[config.mk]
export PLATFORM = asap7
export DESIGN_NAME = yuv422_pixel_sequencer
export DESIGN_NICKNAME = d
export VERILOG_FILES = /design/src/rtl/yuv422_pixel_sequencer.sv
export SDC_FILE = /design/constraint.sdc
export NUM_CORES = 1
export LEC_CHECK = 0
export BUFFER_PORTS_ARGS = -buffer_cell BUFx2_ASAP7_75t_R
export CORE_UTILIZATION = 25
export CORNER = TC
export CTS_BUF_LIST = BUFx2_ASAP7_75t_R
export DETAILED_ROUTE_END_ITERATION = 8
export PLACE_DENSITY = 0.39
export RECOVER_POWER = 50
export SLEW_MARGIN = 20
export SYNTH_ARGS = -nofsm -noshare
export SYNTH_HDL_FRONTEND = slang
export SYNTH_SLANG_ARGS = --single-unit
[constraint.sdc]
# times in ps, capacitances in fF
create_clock -name clk -period 970 [get_ports clk]
set_clock_uncertainty 10 [all_clocks]
set_input_delay 0 -clock clk [delete_from_list [all_inputs] [get_ports clk]]
set_output_delay 0 -clock clk [all_outputs]
set_load 5 [all_outputs]
[src/rtl/yuv422_pixel_sequencer.sv]
// YUYV 4:2:2 byte stream to per-pixel Y/U/V sequencer with frame sideband.
// Ports: clk/rst (async active-low), enable, in_data/in_valid/in_sof/in_ready
// (byte source), ds_afull (downstream fill), conv_valid/conv_y/conv_u/conv_v
// (converter input), pix_sof/pix_eol/pix_eof (aligned to converter output),
// sync_err (1-cycle pulse on misplaced in_sof).
module yuv422_pixel_sequencer #(
    parameter int WIDTH  = 640,
    parameter int HEIGHT = 480,
    parameter int CW     = 10,
    parameter int RW     = 9
) (
    input  logic       clk,
    input  logic       rst,
    input  logic       enable,
    input  logic [7:0] in_data,
    input  logic       in_valid,
    input  logic       in_sof,
    output logic       in_ready,
    input  logic       ds_afull,
    output logic       conv_valid,
    output logic [7:0] conv_y,
    output logic [7:0] conv_u,
    output logic [7:0] conv_v,
    output logic       pix_sof,
    output logic       pix_eol,
    output logic       pix_eof,
    output logic       sync_err
);

    typedef enum logic [2:0] {
        ST_Y0, ST_U, ST_Y1, ST_V, ST_PIX1
    } state_t;

    state_t        state_q;
    logic [7:0]    y0_q, u_q, y1_q, v_q;
    logic [CW-1:0] col_q;
    logic [RW-1:0] row_q;
    logic          conv_valid_q, sync_err_q;
    logic [7:0]    conv_y_q, conv_u_q, conv_v_q;
    logic          tag_sof_q, tag_eol_q, tag_eof_q;
    logic          pix_sof_q, pix_eol_q, pix_eof_q;

    logic          accept, at_origin, col_last, row_last;
    logic          issue_v, issue_p, issue, sof_ok, resync;
    logic [CW-1:0] col_nx;
    logic [RW-1:0] row_nx;

    assign in_ready = enable & ~ds_afull;

    always_comb begin
        accept    = in_valid & in_ready;
        at_origin = (col_q == '0) && (row_q == '0);
        col_last  = col_q == CW'(WIDTH - 1);
        row_last  = row_q == RW'(HEIGHT - 1);
        issue_v   = (state_q == ST_V) & accept & ~in_sof;
        issue_p   = state_q == ST_PIX1;
        issue     = issue_v | issue_p;
        col_nx    = col_last ? '0 : col_q + CW'(1);
        row_nx    = row_q;
        if (col_last) begin
            row_nx = row_last ? '0 : row_q + RW'(1);
        end
        // In ST_PIX1 the pending pixel1 still owns col/row, so the new
        // group starts at the position after it; a frame boundary there
        // means pixel1 is the last pixel of the frame.
        sof_ok = ((state_q == ST_Y0) && at_origin) ||
                 ((state_q == ST_PIX1) && col_last && row_last);
        resync = accept & in_sof & ~sof_ok;
    end

    always_ff @(posedge clk or negedge rst) begin
        if (!rst) begin
            state_q      <= ST_Y0;
            y0_q         <= '0;
            u_q          <= '0;
            y1_q         <= '0;
            v_q          <= '0;
            col_q        <= '0;
            row_q        <= '0;
            conv_valid_q <= 1'b0;
            conv_y_q     <= '0;
            conv_u_q     <= '0;
            conv_v_q     <= '0;
            tag_sof_q    <= 1'b0;
            tag_eol_q    <= 1'b0;
            tag_eof_q    <= 1'b0;
            pix_sof_q    <= 1'b0;
            pix_eol_q    <= 1'b0;
            pix_eof_q    <= 1'b0;
            sync_err_q   <= 1'b0;
        end else begin
            conv_valid_q <= issue;
            sync_err_q   <= resync;
            // Tags ride with conv_valid, then one more stage to match
            // the converter's registered output.
            tag_sof_q    <= issue & at_origin;
            tag_eol_q    <= issue & col_last;
            tag_eof_q    <= issue & col_last & row_last;
            pix_sof_q    <= tag_sof_q;
            pix_eol_q    <= tag_eol_q;
            pix_eof_q    <= tag_eof_q;
            if (issue_v) begin
                conv_y_q <= y0_q;
                conv_u_q <= u_q;
                conv_v_q <= in_data;
            end else if (issue_p) begin
                conv_y_q <= y1_q;
                conv_u_q <= u_q;
                conv_v_q <= v_q;
            end
            if (resync) begin
                col_q <= '0;
                row_q <= '0;
            end else if (issue) begin
                col_q <= col_nx;
                row_q <= row_nx;
            end
            unique case (state_q)
                ST_Y0, ST_PIX1: begin
                    if (accept) begin
                        y0_q    <= in_data;
                        state_q <= ST_U;
                    end else begin
                        state_q <= ST_Y0;
                    end
                end
                ST_U: begin
                    if (resync) begin
                        y0_q <= in_data;
                    end else if (accept) begin
                        u_q     <= in_data;
                        state_q <= ST_Y1;
                    end
                end
                ST_Y1: begin
                    if (resync) begin
                        y0_q    <= in_data;
                        state_q <= ST_U;
                    end else if (accept) begin
                        y1_q    <= in_data;
                        state_q <= ST_V;
                    end
                end
                ST_V: begin
                    if (resync) begin
                        y0_q    <= in_data;
                        state_q <= ST_U;
                    end else if (accept) begin
                        v_q     <= in_data;
                        state_q <= ST_PIX1;
                    end
                end
                default: state_q <= ST_Y0;
            endcase
        end
    end

    assign conv_valid = conv_valid_q;
    assign conv_y     = conv_y_q;
    assign conv_u     = conv_u_q;
    assign conv_v     = conv_v_q;
    assign pix_sof    = pix_sof_q;
    assign pix_eol    = pix_eol_q;
    assign pix_eof    = pix_eof_q;
    assign sync_err   = sync_err_q;

endmodule

# Word level (Yosys, flattened, before mapping)
# Index checks and enable logic that the tools add are counted.
op_classes:
  addsub: 2
  shifts: 0
  magnitude_cmp: 0
  reduce_logical: 20
  div_mod_pow: 0
  mux: 24
  n_eq_ne: 12
  n_mul: 0
  bitwise_logic: 14
ops:
  columns: ["operator", "n"]
  rows:
  - ["8-bit 2-to-1 mux", 8]
  - ["9-bit 2-to-1 mux", 4]
  - ["10-bit 2-to-1 mux", 3]
  - ["3-bit 2-to-1 mux", 6]
  - ["8-bit case mux with 2 select lines", 1]
  - ["3-bit case mux with 4 select lines", 1]
  - ["3-bit AND reduction", 4]
  - ["10-bit by 1-bit adder with 10-bit output, second input constant", 1]
  - ["10-bit equality test, second input constant", 1]
  - ["10-bit logical NOT", 1]
  - ["9-bit by 1-bit adder with 9-bit output, second input constant", 1]
  - ["1-bit bitwise AND", 9]
  - ["9-bit equality test, second input constant", 1]
  - ["9-bit logical NOT", 1]
  - ["2-bit nonzero test", 4]
  - ["3-bit by 2-bit equality test with 1-bit output, second input constant", 2]
  - ["2-bit inequality test, second input constant", 3]
  - ["3-bit inequality test, second input constant", 2]
  - ["1-bit logical AND", 4]
  - ["1-bit NOT", 4]
  - ["4-bit AND reduction", 1]
  - ["3-bit by 1-bit equality test with 1-bit output, second input constant", 1]
  - ["3-bit equality test, second input constant", 1]
  - ["3-bit logical NOT", 1]
  - ["7 further kinds", 7]
word_totals:
  mem_bits_ro: 0
  latch_bits: 0
  mem_count: 0
  register_bits: 86
  mem_bits_rw: 0
  word_cells: 90
  in_bits: 14

# Longest topological paths before layout
depth:
  depth_word: 8
  mapped_depth: 9

# Worst setup path after synthesis
# OpenSTA, ideal clock, no wires.
synth_path:
  path_type: "register -> register"
  startpoint: "register col_q[1]"
  endpoint: "register row_q[3]"
  path_slack_ps: 623.8
  path_buffers: 2
  arrival_time_ps: 316.5
  t_required_ps: 940.3
  path_stages_with_launch: 8
  period_less_slack_ps: 346.2
  path_cell_list: "DFFASRHQNx1 > OR5x1 > OR5x1 > OR4x1 > BUFx6f > NAND2x2 > BUFx6f > AND3x2"
synth_via:
  elab_chain_cells: 8
synth_lines:
  columns: ["item", "line_no", "text"]
  rows:
  - ["from (decl)", "36", "logic [CW-1:0] col_q;"]
  - ["from (signal assigned)", "115", "col_q <= col_nx;"]
  - ["10-bit equality test or 10-bit logical NOT (tied branches)", "53, 52", null]
  - ["1-bit logical AND (on tied branches)", "67, 52", null]
  - ["1-bit logical AND (on tied branches)", "67, 66", null]
  - ["1-bit logical OR", "66", "sof_ok = ((state_q == ST_Y0) && at_origin) ||"]
  - ["1-bit NOT", "68", "resync = accept & in_sof & ~sof_ok;"]
  - ["1-bit bitwise AND", "68", null]
  - ["2-bit nonzero test (no source line)", null, null]
  - ["2-bit AND reduction (no source line)", null, null]
  - ["to (signal assigned)", "116", "row_q <= row_nx;"]
  - ["to (decl)", "37", "logic [RW-1:0] row_q;"]
# Several ways; a longest one is shown, not always the timed one.
# A chain may end at the register's enable or synchronous reset.

# Final worst setup path
layout_path:
  startpoint: "register state_q[1]"
  endpoint: "register row_q[7]"
layout_via:
  elab_chain_cells: 8
layout_lines:
  columns: ["item", "line_no", "text"]
  rows:
  - ["from (decl)", "34", "state_t state_q;"]
  - ["from (signal assigned)", "73", "state_q <= ST_Y0;"]
  - ["from (signal assigned)", "122", "state_q <= ST_U;"]
  - ["from (signal assigned)", "124", "state_q <= ST_Y0;"]
  - ["3-bit equality test", "56, 67", null]
  - ["1-bit logical AND (2 in a row)", "67", "((state_q == ST_PIX1) && col_last && row_last);"]
  - ["1-bit logical OR", "66", null]
  - ["1-bit NOT", "68", null]
  - ["1-bit bitwise AND", "68", null]
  - ["2-bit nonzero test (no source line)", null, null]
  - ["2-bit AND reduction (no source line)", null, null]
# Several ways; a longest one is shown, not always the timed one.

==> out/metrics.cfg <==
[yosys]
yosys_warnings = 1
syn_inst = 415
syn-cell-area_um2 = 61.9
synth_top_cell_by_area = DFFASRHQNx1
ys_seq_elements = 86
synth.avg_cell_area_um2 = 0.149
netlist.area_leader.share = 0.526
synth-seq-area-share = 0.526
synthDistinctLibCells = 30
synth_area_leaders = DFFASRHQNx1, AO21x1, INVx1, NAND2x1, OA21x2

[routing]
wl_m4_um = 79
drcViolationCount = 0
wl_um = 1360
drt-m2-wl_um = 541
wire_per_inst_um = 1.93
drtAntennaViolNets = 0
vias_per_cell = 6.22
via_count = 4380
first_iter_violations = 119
wl_m3_um = 710
first_pass_iters = 3

[die]
die_height_um = 17.7
ioPinCount = 44
num_rows = 57
initial_core_util = 0.257
die_x_um = 17.7
die_area_um2 = 315
coreArea_um2 = 241

[clocking]
numCtsBuffers = 9
clk_path_buf_depth = 2
postCtsSetupBuffers = 0
post_cts_resized = 0
cts_root_buf = BUFx2
cts_sinks = 86
hold_buffers = 56
cts_tree = built
clk_latency_ps = 72
clkTransAtPathRegs_ps = 41
htreeDepth = 3

[cells_and_area]
area_growth_pct = 21.6
multiInputGateArea_um2 = 24.0
nFillCells = 1150
layout_common_cells = BUFx2, DFFASRHQNx1, TIEHIx1
fin_nets = 599
final_common_cell = BUFx2
diodes = 0
drive_above_1_share = 0.293
register_area_um2 = 32.6

[setup_path]
critPathArrivalTime_ps = 588
cp-start-kind = flop
rrSetupSlack_ps = 441
path_class = reg2reg
critPathMaxFanout = 45
ff2ff_path_depth = 6
critPathRequiredTime_ps = 1029
crit_path_end_kind = flop
timing.rr.end = row_q[7]$_DFFE_PN0P_
timing.rr.start = state_q[1]$_DFFE_PN0P_

[global_routing]
track_usage = 0.0534
grt_pass1_wl_um = 2150
grt_max_degree = 56
grt_pass1_vias = 4096
grt_overflow = 0

[placed_design]
place_ws_ps = 458
io_buffers = 43
place.gp.congestion = 0.552
dp.final_hpwl_um = 910

[sta]
timing.final.max_slew_violations = 0
tightestPinTransition_ps = 256
hold_viol_final = 0
min_period_over_period = 0.545
fin_crit_ps = 529
rsz0062_at_grt = false
max_slew_margin = 0.199
tns_ps = 0
setup_viol = 0
setup_slack_ps = 441
max_freq_mhz = 1890

[min_path]
holdCritPathClass = in2reg
whs_endpoint = state_q[1]$_DFFE_PN0P_
hold_start = ds_afull
holdPathStages = 5

[pwr]
p_per_area_mw_per_mm2 = 4620
leakage_nw = 47.8
vdd_ir_drop_max_mv = 0.905

[outcome]
outcome = completed

[job]
cap_violations = 0

-- layer usage --
metal / GRT usage / part of all wire / vias to the layer above
M7: 0 / 0 / -
M6: 0 / 0 / 0
M3: 0.112 / 0.52 / 157
M5: 0.0128 / 0.022 / 0
M1: - / - / 1661
M2: 0.116 / 0.40 / 2522
M4: 0.0191 / 0.058 / 40
-- worst max path at each step --
stage	start	to	slack [ps]	depth (start not counted)
2_1_floorplan	col_q[1]$_DFFE_PN0P_	row_q[3]$_DFFE_PN0P_	624	7
3_3_place_gp	state_q[1]$_DFFE_PN0P_	row_q[7]$_DFFE_PN0P_	462	6
3_5_place_dp	state_q[1]$_DFFE_PN0P_	row_q[8]$_DFFE_PN0P_	458	6
4_1_cts	state_q[1]$_DFFE_PN0P_	row_q[7]$_DFFE_PN0P_	450	6
5_1_grt	state_q[1]$_DFFE_PN0P_	row_q[7]$_DFFE_PN0P_	425	6
6_report	state_q[1]$_DFFE_PN0P_	row_q[7]$_DFFE_PN0P_	441	6
-- registers in the layout (all words and copies together) (netlist names) --
name / flops
conv_y: 8
y0_q: 8
pix_sof: 1
pix_eol: 1
sync_err: 1
v_q: 8
u_q: 8
state_q: 3
tag_eof_q: 1
row_q: 9
tag_eol_q: 1
conv_valid: 1
tag_sof_q: 1
col_q: 10
conv_u: 8
pix_eof: 1
y1_q: 8
conv_v: 8
-- cells by family (layout without fill, tap and decap cells) --
| group | after synthesis | in the layout | synth area share |
|---|---|---|---|
| simple gates | 125 | 125 | 0.191 |
| other cells | 1 | 86 | 0.000706 |
| buf+inv | 97 | 187 | 0.0850 |
| compound gates | 106 | 106 | 0.197 |
| flops | 86 | 86 | 0.526 |
-- stage by stage --
| stage | utilization | total power [mW] | cell area (µm²) | hold WS, ps | cells |
|---|---|---|---|---|---|
| finish | 0.312 | 0.348 | 75.3 | 6.34 | 704 |
| global route | 0.312 | 0.362 | 75.3 | 0.0971 | 704 |
| CTS | 0.313 | 0.351 | 75.3 | 2.20 | 704 |
| detailed placement | 0.291 | 0.293 | 70.1 | 5.21 | 632 |
| global placement | 0.291 | 0.293 | 70.1 | 5.78 | 632 |
| floorplan | - | 0.267 | 65.6 | -31.2 | 500 |
-- final cells by class --
type                    instances  area share
clock inverters                 6     0.00600
tie cells                      86      0.0500
repair buffers                100      0.0968
well taps                     114      0.0442
multi-input cells             231       0.319
clock buffers                  10     0.00968
inverters                      71      0.0414
flip-flops and latches         86       0.433
-- power by group --
group / switching, mW / internal, mW
registers: 0.0257 / 0.140
clock network: 0.0383 / 0.0129
logic: 0.0690 / 0.0619
total: 0.133 / 0.215
-- Yosys cell counts --
master and n:
OAI21x1 6, AND2x2 3, TIEHIx1 1, NAND2x2 1, INVx2 1, OR2x2 3
AOI221x1 3, OR5x1 6, BUFx6f 3, AO31x2 5, OR3x1 12, OA211x2 7
BUFx2 21, AO21x1 41, AND4x1 10, DFFASRHQNx1 86, AOI21x1 11, NOR2x1 22
OA21x2 24, AOI211x1 2, INVx1 70, OA31x2 3, AO32x1 1, AND3x2 7
OR4x1 9, OA33x2 3, AND3x1 12, BUFx3 2, AND5x1 10, NAND2x1 30
-- worst max-delay path, cell delays in order (launching register included) --
cell         delay [ps]
DFFASRHQNx1          88
NOR2x1               67
INVx1                39
OA21x2               83
INVx2               107
AND5x1               65
OR3x1                29
Power figures use the tool's default switching activity.
